===== src/rtl/alu_pkg.sv =====
// Shared definitions for the ALU issue/writeback stage: widths, opcodes, flag layout.
package alu_pkg;

    localparam int unsigned BITS   = 16;
    localparam int unsigned REGS   = 8;
    localparam int unsigned REG_AW = 3;
    localparam int unsigned FLAG_W = 5;

    // Bit positions inside the packed {V,C,N,P,Z} flag vector
    localparam int unsigned FLAG_Z = 0;
    localparam int unsigned FLAG_P = 1;
    localparam int unsigned FLAG_N = 2;
    localparam int unsigned FLAG_C = 3;
    localparam int unsigned FLAG_V = 4;

    typedef enum logic [2:0] {
        OpAdd = 3'd0,
        OpSub = 3'd1,
        OpMul = 3'd2,
        OpAnd = 3'd3,
        OpOr  = 3'd4,
        OpXor = 3'd5,
        OpShf = 3'd6,
        OpRot = 3'd7
    } OperationType;

    // Only MUL (high half) and SHF (spilled bits) produce a value worth keeping in HI
    function automatic logic op_writes_hi(input OperationType op);
        return (op == OpMul) || (op == OpShf);
    endfunction

endpackage


===== src/rtl/alu_regfile.sv =====
// Register file: REGS x BITS, two operand reads with write-first bypass, one debug read,
// one write port. r0 always reads zero and ignores writes.
module alu_regfile
    import alu_pkg::*;
(
    input  logic              clk,
    input  logic              rst_n,
    input  logic              i_we,
    input  logic [REG_AW-1:0] i_waddr,
    input  logic [BITS-1:0]   i_wdata,
    input  logic [REG_AW-1:0] i_raddr_a,
    output logic [BITS-1:0]   o_rdata_a,
    input  logic [REG_AW-1:0] i_raddr_b,
    output logic [BITS-1:0]   o_rdata_b,
    input  logic [REG_AW-1:0] i_dbg_addr,
    output logic [BITS-1:0]   o_dbg_data
);

    logic [BITS-1:0] r_regs [REGS];
    logic            w_we;

    assign w_we = i_we && (i_waddr != '0);

    // Storage: cleared on reset, single write port
    always_ff @(posedge clk or negedge rst_n) begin
        if (!rst_n) begin
            for (int i = 0; i < REGS; i++) begin
                r_regs[i] <= '0;
            end
        end else if (w_we) begin
            r_regs[i_waddr] <= i_wdata;
        end
    end

    // Operand reads: a same-cycle write to the addressed register wins over stored data
    always_comb begin
        o_rdata_a = (i_raddr_a == '0) ? '0 : r_regs[i_raddr_a];
        o_rdata_b = (i_raddr_b == '0) ? '0 : r_regs[i_raddr_b];
        if (w_we && (i_waddr == i_raddr_a)) begin
            o_rdata_a = i_wdata;
        end
        if (w_we && (i_waddr == i_raddr_b)) begin
            o_rdata_b = i_wdata;
        end
    end

    // Debug read shows committed state only
    always_comb begin
        o_dbg_data = (i_dbg_addr == '0) ? '0 : r_regs[i_dbg_addr];
    end

endmodule


===== src/rtl/alu_issue_stage.sv =====
// Operand-issue / writeback stage around an external combinational ALU.
// S1 holds operands driven to the ALU, S2 holds the captured result for the consumer.
module alu_issue_stage
    import alu_pkg::*;
(
    input  logic              clk,
    input  logic              rst_n,
    input  logic              in_valid,
    output logic              in_ready,
    input  logic [2:0]        in_op,
    input  logic [REG_AW-1:0] in_rd,
    input  logic [REG_AW-1:0] in_rs1,
    input  logic [REG_AW-1:0] in_rs2,
    input  logic              in_imm_en,
    input  logic [BITS-1:0]   in_imm,
    output logic [BITS-1:0]   alu_a,
    output logic [BITS-1:0]   alu_b,
    output logic [2:0]        alu_op,
    input  logic [BITS-1:0]   alu_result,
    input  logic [BITS-1:0]   alu_excess,
    input  logic [FLAG_W-1:0] alu_flags,
    output logic              out_valid,
    input  logic              out_ready,
    output logic [REG_AW-1:0] out_rd,
    output logic [BITS-1:0]   out_result,
    output logic [BITS-1:0]   out_excess,
    output logic [FLAG_W-1:0] out_flags,
    output logic [BITS-1:0]   hi_q,
    output logic [FLAG_W-1:0] flags_q,
    input  logic [REG_AW-1:0] dbg_addr,
    output logic [BITS-1:0]   dbg_data
);

    // S1: operands in front of the ALU
    logic              r_s1_valid;
    OperationType      r_s1_op;
    logic [REG_AW-1:0] r_s1_rd;
    logic [BITS-1:0]   r_s1_a;
    logic [BITS-1:0]   r_s1_b;

    // S2: captured ALU outputs
    logic              r_s2_valid;
    logic [REG_AW-1:0] r_s2_rd;
    logic [BITS-1:0]   r_s2_result;
    logic [BITS-1:0]   r_s2_excess;
    logic [FLAG_W-1:0] r_s2_flags;

    logic [BITS-1:0]   r_hi;
    logic [FLAG_W-1:0] r_flags;

    logic              w_s1_go;
    logic              w_accept;
    logic [BITS-1:0]   w_rs1_data;
    logic [BITS-1:0]   w_rs2_data;

    // S1 advances whenever S2 is empty or being drained this cycle
    assign w_s1_go  = r_s1_valid && (!r_s2_valid || out_ready);
    assign in_ready = !r_s1_valid || w_s1_go;
    assign w_accept = in_valid && in_ready;

    // Writeback port doubles as the bypass source for the next instruction's operands
    alu_regfile u_regfile (
        .clk        (clk),
        .rst_n      (rst_n),
        .i_we       (w_s1_go),
        .i_waddr    (r_s1_rd),
        .i_wdata    (alu_result),
        .i_raddr_a  (in_rs1),
        .o_rdata_a  (w_rs1_data),
        .i_raddr_b  (in_rs2),
        .o_rdata_b  (w_rs2_data),
        .i_dbg_addr (dbg_addr),
        .o_dbg_data (dbg_data)
    );

    // S1 register: load on accept, empty when it advances with nothing new behind it
    always_ff @(posedge clk or negedge rst_n) begin
        if (!rst_n) begin
            r_s1_valid <= 1'b0;
            r_s1_op    <= OpAdd;
            r_s1_rd    <= '0;
            r_s1_a     <= '0;
            r_s1_b     <= '0;
        end else if (w_accept) begin
            r_s1_valid <= 1'b1;
            r_s1_op    <= OperationType'(in_op);
            r_s1_rd    <= in_rd;
            r_s1_a     <= w_rs1_data;
            r_s1_b     <= in_imm_en ? in_imm : w_rs2_data;
        end else if (w_s1_go) begin
            r_s1_valid <= 1'b0;
        end
    end

    // S2 register plus architectural HI/flags: all update on S1 advance
    always_ff @(posedge clk or negedge rst_n) begin
        if (!rst_n) begin
            r_s2_valid  <= 1'b0;
            r_s2_rd     <= '0;
            r_s2_result <= '0;
            r_s2_excess <= '0;
            r_s2_flags  <= '0;
            r_hi        <= '0;
            r_flags     <= '0;
        end else if (w_s1_go) begin
            r_s2_valid  <= 1'b1;
            r_s2_rd     <= r_s1_rd;
            r_s2_result <= alu_result;
            r_s2_excess <= alu_excess;
            r_s2_flags  <= alu_flags;
            r_flags     <= alu_flags;
            if (op_writes_hi(r_s1_op)) begin
                r_hi <= alu_excess;
            end
        end else if (out_ready) begin
            r_s2_valid <= 1'b0;
        end
    end

    assign alu_a      = r_s1_a;
    assign alu_b      = r_s1_b;
    assign alu_op     = r_s1_op;
    assign out_valid  = r_s2_valid;
    assign out_rd     = r_s2_rd;
    assign out_result = r_s2_result;
    assign out_excess = r_s2_excess;
    assign out_flags  = r_s2_flags;
    assign hi_q       = r_hi;
    assign flags_q    = r_flags;

endmodule


===== config.mk =====
export PLATFORM = ihp-sg13g2
export DESIGN_NAME = alu_issue_stage
export DESIGN_NICKNAME = d
export VERILOG_FILES = /design/src/rtl/alu_pkg.sv /design/src/rtl/alu_regfile.sv /design/src/rtl/alu_issue_stage.sv
export SDC_FILE = /design/constraint.sdc
export NUM_CORES = 1
export LEC_CHECK = 0
export BUFFER_PORTS_ARGS = -buffer_cell sg13g2_buf_2
export CAP_MARGIN = 20
export CORE_ASPECT_RATIO = 0.7
export CORE_MARGIN = 18
export CORE_UTILIZATION = 52
export DETAILED_ROUTE_END_ITERATION = 10
export PLACE_DENSITY = 0.79
export SLEW_MARGIN = 20
export SYNTH_ARGS = -nofsm -noshare
export SYNTH_HDL_FRONTEND = slang
export SYNTH_SLANG_ARGS = --single-unit

===== constraint.sdc =====
create_clock -name clk -period 1.1 [get_ports clk]
set_input_delay 0.22 -clock clk [delete_from_list [all_inputs] [get_ports clk]]
set_output_delay 0.22 -clock clk [all_outputs]
set_load 0.05 [all_outputs]

==> results of run 1 <==
-- per-stage QoR --
step	instances	power (W)	setup slack, ns	hold WS, ns
2_1_floorplan	947	0.0213	-0.162	0.317
3_3_place_gp	1270	0.0242	-0.205	0.279
3_5_place_dp	1272	0.0244	-0.398	0.288
4_1_cts	1366	0.0317	-0.235	0.0946
5_1_grt	1393	0.0332	-0.192	0.0886
6_report	1393	0.0322	-0.163	0.113
-- power groups by stage --
| stage | Combinational (W) | Clock (W) | Sequential, W |
|---|---|---|---|
| final | 0.00988 | 0.00622 | 0.0161 |
| after detailed placement | 0.00834 | 0 | 0.0161 |
| after global routing | 0.0104 | 0.00647 | 0.0163 |
| after CTS | 0.00950 | 0.00621 | 0.0160 |
| after global placement | 0.00814 | 0 | 0.0160 |
| after floorplan | 0.00457 | 0 | 0.0168 |
-- routing by layer --
metal | global-route usage [%] | vias up
Metal1 | - | 4580
Metal2 | 28.1 | 4440
Metal3 | 20.9 | 354
Metal4 | 0.276 | 19
Metal5 | 0.474 | -
-- area by class of cell --
cell class	instances	area, um2
fillers	1594	11300
flip-flops and latches	208	10300
multi-input cells	616	9090
repair buffers	524	6170
clock buffers	33	1390
inverters	12	70.8
-- flip-flops by register name (all words and copies together) (netlist names), 3 cells and up --
name,flops
out_result,16
u_regfile.r_regs,112
alu_op,3
alu_a,16
alu_b,16
out_rd,3
hi_q,16
r_s1_rd,3
out_excess,16
flags_q,5
-- timing repair --
item                       in CTS  in global routing
resized for setup             129                 35
hold buffers                    0                  0
pin swaps                      35                 36
setup endpoints to repair      92                115
setup buffers                  61                 28
-- kinds of logic after synthesis --
kind of cell	synth area share, %
compound gates	9.67
xor+xnor	0.285
buf+inv	5.99
flops	50.0
mux	27.1
simple gates	7.01
-- final timing paths --
kind	start	to	slack (ns)	cells past startpoint
max in group asynchronous	rst_n	u_regfile.r_regs[39]	0.54	4
setup / recovery	u_regfile.r_regs[50]	dbg_data[2]	-0.16	4
hold reg to reg	out_rd[2]	out_rd[2]	0.30	2
setup reg to reg	r_s1_rd[2]	alu_b[10]	-0.06	7
hold / removal	alu_flags[4]	flags_q[4]	0.11	2
min in group asynchronous	rst_n	u_regfile.r_regs[33]	0.30	3
-- layout by cell type (no fill, tap or decap), types with 43 or more instances in the layout --
master and instances:
a221oi_1 43, buf_1 172, buf_16 45, buf_2 238
buf_8 69, dfrbpq_1 124, dfrbpq_2 84, mux2_1 236
nand2b_1 68, o21ai_1 76
-- worst max-delay path: cells and delay by family (launching register included) --
| family | cells | cell delay, ns |
|---|---|---|
| mux | 1 | 0.13 |
| flops | 1 | 0.18 |
| buf+inv | 1 | 0.11 |
| compound gates | 2 | 0.31 |
==> results.md, run 1 <==
* Status: finished, violations left
* Failing checks: negative setup slack
* Crit Path Class: flip-flop to output pin
* Pins over their fanout limit at 0
* Tap cells at 0
* Placed inst area at 24300 um2
* Die height at 202 um
* IO Pins at 187
* Gpl congestion at 0.490
* CTS Buf Count at 31
* Top cells by count, synth: mux2_1 (237), dfrbpq_1 (208), o21ai_1 (76)
* Worst setup EP type: output pin
* CTS Sinks at 208
* Max-slew violation count at 0
* Power share of the clock group at between 10% and 20%
* Netlist cell types at 29
* Peak VDD IR at around 21 mV
* I/O Buffers at approximately 190
* Clock Pin Slew Worst Setup and Hold Paths at 0.03 ns
* CP required at 0.88 ns
* Detailed Routing Iterations Pass 1 at 5
* Crit path DAT at 1.04 ns
* Grt total ovfl at 0
* PD cells at approximately 1200 nW/um2
* Largest net degree at the start of global routing at 9
* Routed length on Metal4 at 1810 um
* Synth Flop Type: dfrbpq_1
* Post-DP HPWL at 39400 um
* Layout cell share with drive strength beyond 1 at 35.8%
* Syn_nets at about 1000
* Post-synth top area share at roughly 50%
* Max_cap viols at 0
* Slowest stage delay, CP at about 0.21 ns
* Seq cells post-synth at 208
* Total number of vias at 9393
* F_max at about 790 MHz
* Switching share of power at 28.1%
* Crit share post-route at 115%
* GR Util All Layers at 12.3%
* Psw at 0.00903 W
* Tightest Hold Check Type: input pin to flip-flop
* Clock Latency Late Sink at about 0.31 ns
* WL final at approximately 54000 um
* Gate power share at a little under a third
* Antenna viol nets, final at 0
* Final instance area at around 27000 um2
* Syn. warnings at 1
* Metal3 routed WL at 24800 um
* Vias per cell at slightly below 7
* Fin crit period at 1.26 ns
* Layout area overhead at 32.7%
* Cell taking the most area after synthesis: dfrbpq_1
* Unrepaired setup endpoints after global routing: yes
* Clock buffer depth at 3
* Initial antenna violation count at 0
* Most common cell in the synthesized netlist: mux2_1
* CTS tree: done
* Die Span X at 273 um
* Internal power at 0.0232 W
* Cells after synthesis at 947
* TNS Setup at -2.07 ns
* Starting DRT DRC Count at 687
* Seq/Total Area, Yosys at 50.0%
* Seq pwr share at 50.0%
* Final setup violation count at 44
* Worst slew pin tran at 0.288 ns
* Die area at roughly 55000 um2
* Wire length on Metal2 at 26400 um
* Clock Skew at 0.0115 ns
* CP max FO at 2
* Critical Path Source Type: flip-flop
* First-pass GRT wire length at ~78000 um
* Synth top area cells: dfrbpq_1 (50%), mux2_1 (21%), mux4_1 (6.0%)
* Crit path max-delay cell type: a221oi_1
* Synth Cell Area at 20400 um2
* Clk root buf: buf_8
* # DRC at 0
* Slew HR at 88.5%
* Number of global-route vias before repair at 9753
* Row count at 43
* Core box area at 38400 um2
* Avg Cell Area, Syn at 21.5 um2
* H-tree depth at 2
* Starting Density at a little over half
* Crit-path cells: mux2_1 -> a221oi_1 -> a21oi_2 -> buf_8
* Nets at 1466
* Core Util, Final at between 70 and 80%
* Final Hold Fails at 0
* Highest Signal Layer: Metal5
* Antenna fix cells at 0
* DR WL/cell at roughly 38 um
* Setup slack after layout at -0.163 ns
* Pleak at 984 nW
(Power assumes the default switching activity.)
==> run 2: changes to the inputs <==
--- a/config.mk
+++ b/config.mk
@@ -9,9 +9,10 @@
 export CAP_MARGIN = 20
 export CORE_ASPECT_RATIO = 0.7
 export CORE_MARGIN = 18
-export CORE_UTILIZATION = 52
+export CORE_UTILIZATION = 53
+export CTS_BUF_LIST = sg13g2_buf_4
 export DETAILED_ROUTE_END_ITERATION = 10
-export PLACE_DENSITY = 0.79
+export PLACE_DENSITY = 0.8
 export SLEW_MARGIN = 20
 export SYNTH_ARGS = -nofsm -noshare
 export SYNTH_HDL_FRONTEND = slang
==> results.md, run 2 (same netlist as run 1, synthesis figures left out) <==
* Post-DP HPWL at 39200 um (-0.66%)
* First-pass GRT wire length at 77100 um (-1.4%)
* H-tree depth at 3 (+1)
* Placed inst area at 24300 um2 (+0.31%)
* Crit path max-delay cell type: dfrbpq_1
* Core box area at 38000 um2 (-1.0%)
* Failing checks: negative setup slack
* Max reg flops at 112 (unchanged)
* Top reg by flops: u_regfile.r_regs
* Gpl congestion at 0.507 (+3.5%)
* Starting DRT DRC Count at 625 (-9.0%)
* Die Span X at 270 um (-0.82%)
* Max_cap viols at 0 (unchanged)
* Layout area overhead at 32.1%
* Nets at 1506 (+2.7%)
* WL final at 54000 um (+0.70%)
* Internal power at 0.0208 W (-10%)
* Leading cell type in the layout, fill and taps excluded: mux2_1
* IO Pins at 187 (unchanged)
* Switching share of power at 29.7% (+1.6 points)
* CTS Sinks at 208 (unchanged)
* Total number of vias at 9797 (+4.3%)
* Area of the multi-input gates at 9090 um2 (unchanged)
* Register Area at 10300 um2 (about the same)
* Antenna viol nets, final at 0 (unchanged)
* Reg2Reg Depth at 7 (unchanged)
* Slowest stage delay, CP at 0.24 ns (+0.03 ns)
* CP required at 0.88 ns (about the same)
* Status: finished, violations left
* Crit Path Class: flip-flop to output pin
* Critical Path Source Type: flip-flop
* Gate power share at 33.3% (+2.6 points)
* Starting Density at 53.7% (+0.55 points)
* Total power at 0.0296 W (-8.1%)
* Final Hold Fails at 0 (unchanged)
* Clk root buf: buf_4
* Clock Pin Slew Worst Setup and Hold Paths at 0.05 ns (+0.02 ns)
* Inst Count DP at 1285 (+1.0%)
* Grt total ovfl at 0 (unchanged)
* Clock Latency Late Sink at 0.42 ns (+0.11 ns)
* GR Util All Layers at 12.5% (+0.18 points)
* Crit-path cells: mux4_1 -> nand2_1 -> o21ai_1 -> buf_4
* CTS Buf Count at 43 (+39%)
* Number of global-route vias before repair at 9905 (+1.6%)
* Worst setup EP type: output pin
* Clock Skew at 0.0437 ns (+0.0321 ns)
* # DRC at 0 (unchanged)
* Detailed Routing Iterations Pass 1 at 4 (-1)
* CTS tree: done
* Crit path DAT at 1.18 ns (+0.14 ns)
* Tap cells at 0 (unchanged)
* Row count at 43 (unchanged)
* Tightest Hold Check Type: input pin to flip-flop
* Layout Cells excl Fill at 1458 (+4.7%)
* F_max at 715 MHz (-9.7%)
* Die area at 54100 um2 (-1.6%)
* Pleak at 956 nW (-2.9%)
* Fillcell total at 1547 (-2.9%)
* Peak VDD IR at 12.3 mV (-42%)
* Largest net degree at the start of global routing at 9 (unchanged)
* Vias per cell at 6.72 (-0.35%)
* Final setup violation count at 45 (+2.3%)
* Max-slew violation count at 0 (unchanged)
* DR WL/cell at 37.0 um (-3.8%)
* Pre-CTS setup slack at -0.252 ns (+0.147 ns)
* Unrepaired setup endpoints after global routing: yes
* Seq pwr share at 54.1% (+4.1 points)
* Commonest non-fill, non-tap cells in the layout: mux2_1 (237), buf_2 (231), buf_1 (181), dfrbpq_1 (129)
* Antenna fix cells at 0 (unchanged)
* Fin crit period at 1.40 ns (+0.136 ns)
* Pins over their fanout limit at 0 (unchanged)
* Die height at 200 um (-0.78%)
* Psw at 0.00878 W (-2.9%)
* Final instance area at 26900 um2 (-0.42%)
* Crit share post-route at 127% (+12 points)
* Setup slack after layout at -0.299 ns (-0.136 ns)
* I/O Buffers at 186 (unchanged)
* PD cells at 1100 nW/um2 (-7.7%)
* Layout cell share with drive strength beyond 1 at 35.3% (-0.43 points)
* CP max FO at 4 (+2)
* Clock buffer depth at 3 (unchanged)
* Initial antenna violation count at 0 (unchanged)
* Hold Crit Depth at 2 (unchanged)
* Worst slew pin tran at 0.305 ns (+0.0165 ns)
* Slew HR at 87.8% (-0.66 points)
* Power share of the clock group at 12.6% (-6.7 points)
[run 2: cell count changes in the layout (fill, tap and decap cells not counted), sizes merged]
cell,delta
inv,+21
buf,+25
dlygate4sd3,+19
[run 2: worst paths after layout]
path,startpoint,endpoint,slack [ns]
max,u_regfile.r_regs[1],dbg_data[1],-0.30
min,alu_flags[1],flags_q[1],0.04
min in group asynchronous,rst_n,out_result[2],0.11
max in group asynchronous,rst_n,alu_a[1],0.62
max reg2reg,r_s1_rd[2],alu_a[1],-0.10
min reg2reg,out_rd[2],out_rd[2],0.31
[run 2: per-stage QoR]
step / utilization [%] / TNS, ns / hold WS, ns
2_1_floorplan: - / -1.49 / 0.317
3_3_place_gp: 64.0 / -16.39 / 0.276
3_5_place_dp: 64.0 / -21.40 / 0.284
4_1_cts: 68.7 / -3.23 / 0.00466
5_1_grt: 70.9 / -9.25 / -0.00185
6_report: 70.9 / -4.60 / 0.0362
[run 2: repair_timing]
item | 4_1_cts | 5_1_grt
hold endpoints to repair | 0 | 23
pin swaps | 41 | 31
hold buffers | 0 | 19
endpoints found under the setup margin | 117 | 145
setup buffers | 57 | 30
gates resized for setup | 122 | 46
[run 2: final cells by class]
type | instances | share of cell area (%)
clock buffers | 49 | 2.64
clock inverters | 21 | 0.498
repair buffers | 552 | 24.5
flip-flops and latches | 208 | 38.4
multi-input cells | 616 | 33.7
inverters | 12 | 0.263
[run 2: per-layer routing]
metal	track usage [%]	vias to the layer above	wire [um]
Metal2	29.0	4637	26100
Metal5	0	-	66
Metal4	0.406	12	2470
Metal1	-	4703	-
Metal3	21.4	445	25300
[run 2: power groups by stage]
stage                     combinational, W  sequential, W  clock (W)
after global routing                0.0104         0.0162    0.00402
after global placement             0.00815         0.0160          0
after floorplan                    0.00457         0.0168          0
after CTS                          0.00926         0.0159    0.00364
after detailed placement           0.00835         0.0161          0
final                              0.00985         0.0160    0.00372
[run 2: worst max-delay path: cells and delay by family (launching register included)]
kind                   cells  cell delay (ns)
AOI/OAI and AO/OA          1             0.11
DFF                        1             0.24
buffers and inverters      1             0.21
and+or+nand+nor            1             0.06
muxes                      1             0.19
==> run 3: changes to the inputs <==
--- a/config.mk
+++ b/config.mk
@@ -7,12 +7,14 @@
 export LEC_CHECK = 0
 export BUFFER_PORTS_ARGS = -buffer_cell sg13g2_buf_2
 export CAP_MARGIN = 20
-export CORE_ASPECT_RATIO = 0.7
+export CELL_PAD_IN_SITES_DETAIL_PLACEMENT = 2
+export CELL_PAD_IN_SITES_GLOBAL_PLACEMENT = 2
+export CORE_ASPECT_RATIO = 0.6
 export CORE_MARGIN = 18
-export CORE_UTILIZATION = 53
+export CORE_UTILIZATION = 37
 export CTS_BUF_LIST = sg13g2_buf_4
 export DETAILED_ROUTE_END_ITERATION = 10
-export PLACE_DENSITY = 0.8
+export PLACE_DENSITY = 0.79
 export SLEW_MARGIN = 20
 export SYNTH_ARGS = -nofsm -noshare
 export SYNTH_HDL_FRONTEND = slang
==> results.md, run 3 (same netlist as run 1, synthesis figures left out) <==
* Status: finished, violations left
* Failing checks: negative setup slack
* Vias per cell at 7.01 (+4.3%)
* First-pass GRT wire length at 95400 um (+24%)
* Leading cell type in the layout, fill and taps excluded: buf_2
* Slew HR at 86.2% (-1.7 points)
* H-tree depth at 3 (unchanged)
* F_max at 689 MHz (-3.7%)
* Hold Crit Depth at 3 (+1)
* Clock buffer depth at 3 (unchanged)
* Final Hold Fails at 0 (unchanged)
* Max-slew violation count at 0 (unchanged)
* Starting Density at 38.0% (-16 points)
* PD cells at 1130 nW/um2 (+3.2%)
* Grt total ovfl at 0 (unchanged)
* # DRC at 0 (unchanged)
* Max_cap viols at 0 (unchanged)
* Row count at 47 (+9.3%)
* Detailed Routing Iterations Pass 1 at 4 (unchanged)
* CP required at 0.88 ns (about the same)
* Pleak at 1860 nW (+94%)
* Tap cells at 0 (unchanged)
* GR Util Metal4 at 0.381% (-0.025 points)
* Fillcell total at 3146 (+100%)
* GR Layer Usage Metal2 at 26.9% (-2.1 points)
* Crit path DAT at 1.23 ns (+0.05 ns)
* Post-DP HPWL at 46900 um (+20%)
* Fin crit period at 1.45 ns (+0.0534 ns)
* Final instance area at 27500 um2 (+2.2%)
* CTS Sinks at 208 (unchanged)
* Tightest Hold Check Type: input pin to flip-flop
* Reg2reg end: alu_b[2]
* Layout area overhead at 35.0%
* Clock Skew at 0.0337 ns (-0.0100 ns)
* Nets at 1547 (+2.7%)
* Pre-CTS setup slack at -0.394 ns (-0.143 ns)
* Die area at 73900 um2 (+36%)
* GR Util All Layers at 11.5% (-0.99 points)
* Worst setup EP type: output pin
* Clock Latency Late Sink at 0.43 ns (about the same)
* Clock Pin Slew Worst Setup and Hold Paths at 0.07 ns (+0.02 ns)
* End of the worst hold path: alu_a[13]
* Number of global-route vias before repair at 10900 (+9.9%)
* Antenna viol nets, final at 0 (unchanged)
* CTS Buf Count at 46 (+7.0%)
* RR Startpoint: r_s1_rd[1]
* Placed inst area at 24200 um2 (-0.47%)
* Max reg flops at 112 (unchanged)
* CTS tree: done
* Crit Path Class: flip-flop to output pin
* Starting DRT DRC Count at 645 (+3.2%)
* Hold path startpoint: alu_result[13]
* IO Pins at 187 (unchanged)
* WL final at 73200 um (+36%)
* Antenna fix cells at 0 (unchanged)
* Worst slew pin tran at 0.347 ns (+0.0415 ns)
* Core box area at 53700 um2 (+41%)
* GRT Max-Usage Layer: Metal2
* I/O Buffers at 186 (unchanged)
* Peak VDD IR at 15.6 mV (+27%)
* Pins over their fanout limit at 0 (unchanged)
* DR WL/cell at 48.9 um (+32%)
* Reg2Reg Depth at 8 (+1)
* Layout cell share with drive strength beyond 1 at 36.7% (+1.4 points)
* Die Span X at 339 um (+25%)
* CP max FO at 2 (-2)
* Total number of vias at 10500 (+7.1%)
* Crit share post-route at 132% (+4.9 points)
* Die height at 218 um (+8.9%)
* Unrepaired setup endpoints after global routing: yes
* Final setup violation count at 165 (+270%)
* Largest net degree at the start of global routing at 9 (unchanged)
* Setup slack after layout at -0.352 ns (-0.0534 ns)
* Top reg by flops: u_regfile.r_regs
* Initial antenna violation count at 0 (unchanged)
* Critical Path Source Type: flip-flop
* Metal3 Track Usage GR at 19.5% (-1.9 points)
* Gpl congestion at 0.509 (+0.36%)
* Clk root buf: buf_4
* Commonest non-fill, non-tap cells in the layout: buf_2 (249), mux2_1 (236), buf_1 (191), dfrbpq_1 (113), dfrbpq_2 (95)
* Reg2reg setup slack at -0.23 ns (-0.13 ns)
## run 3: cell types whose count changed in the layout (fill, tap and decap cells not counted), sizes merged
cell / delta
buf: +25
dlygate4sd3: +13
inv: +1
## run 3: timing repair
action                                 in CTS  in global routing
pin swaps                                  36                 41
setup endpoints to repair                 184                174
resized for setup                         144                 76
endpoints found under the hold margin      21                 19
setup buffers                              70                 45
hold buffers                               19                 13
## run 3: report_power, final
part / internal, W / switching [W] / total, W
Sequential: 0.0144 / 0.00184 / 0.0162
Clock: 0.00172 / 0.00222 / 0.00393
Combinational: 0.00498 / 0.00605 / 0.0110
## run 3: worst max-delay path by stage
| stage | from | end | depth (start not counted) |
|---|---|---|---|
| after floorplan | dbg_addr[0] | dbg_data[0] | 6 |
| after global placement | in_rs2[0] | alu_b[5] | 8 |
| after detailed placement | in_rs2[0] | alu_b[5] | 8 |
| after CTS | u_regfile.r_regs[36] | dbg_data[4] | 4 |
| after global routing | u_regfile.r_regs[62] | dbg_data[14] | 4 |
| final | u_regfile.r_regs[62] | dbg_data[14] | 4 |
## run 3: layout make-up
class                           count  area (um2)  share of cell area (%)
Inverter                           12        81.6                   0.297
Sequential cell                   208       10400                    37.6
Clock buffer                       49         711                    2.58
Clock inverter                     22         134                   0.488
Timing Repair Buffer              590        7140                    25.9
Multi-Input combinational cell    616        9100                    33.1
## run 3: per-layer routing
| metal | part of all wire, % | routed length, um |
|---|---|---|
| Metal2 | 51 | 37100 |
| Metal3 | 45 | 32700 |
| Metal4 | 4.6 | 3370 |
| Metal5 | 0.11 | 83 |
## run 3: through the flow
stage	hold slack [ns]	util (%)	instances	power, W	setup TNS, ns
finish	0.0698	51.3	1497	0.0312	-17.09
floorplan	0.317	-	947	0.0213	-1.49
global placement	0.275	45.1	1283	0.0245	-25.25
CTS	0.00132	49.2	1443	0.0297	-4.51
global route	0.0314	51.3	1497	0.0322	-23.04
detailed placement	0.278	45.1	1283	0.0249	-33.29
## run 3: critical path: stages, from the launching register on
cell and delay (ns):
dfrbpq_2 0.21, mux2_1 0.12, a221oi_1 0.22, a21oi_2 0.12, buf_8 0.12
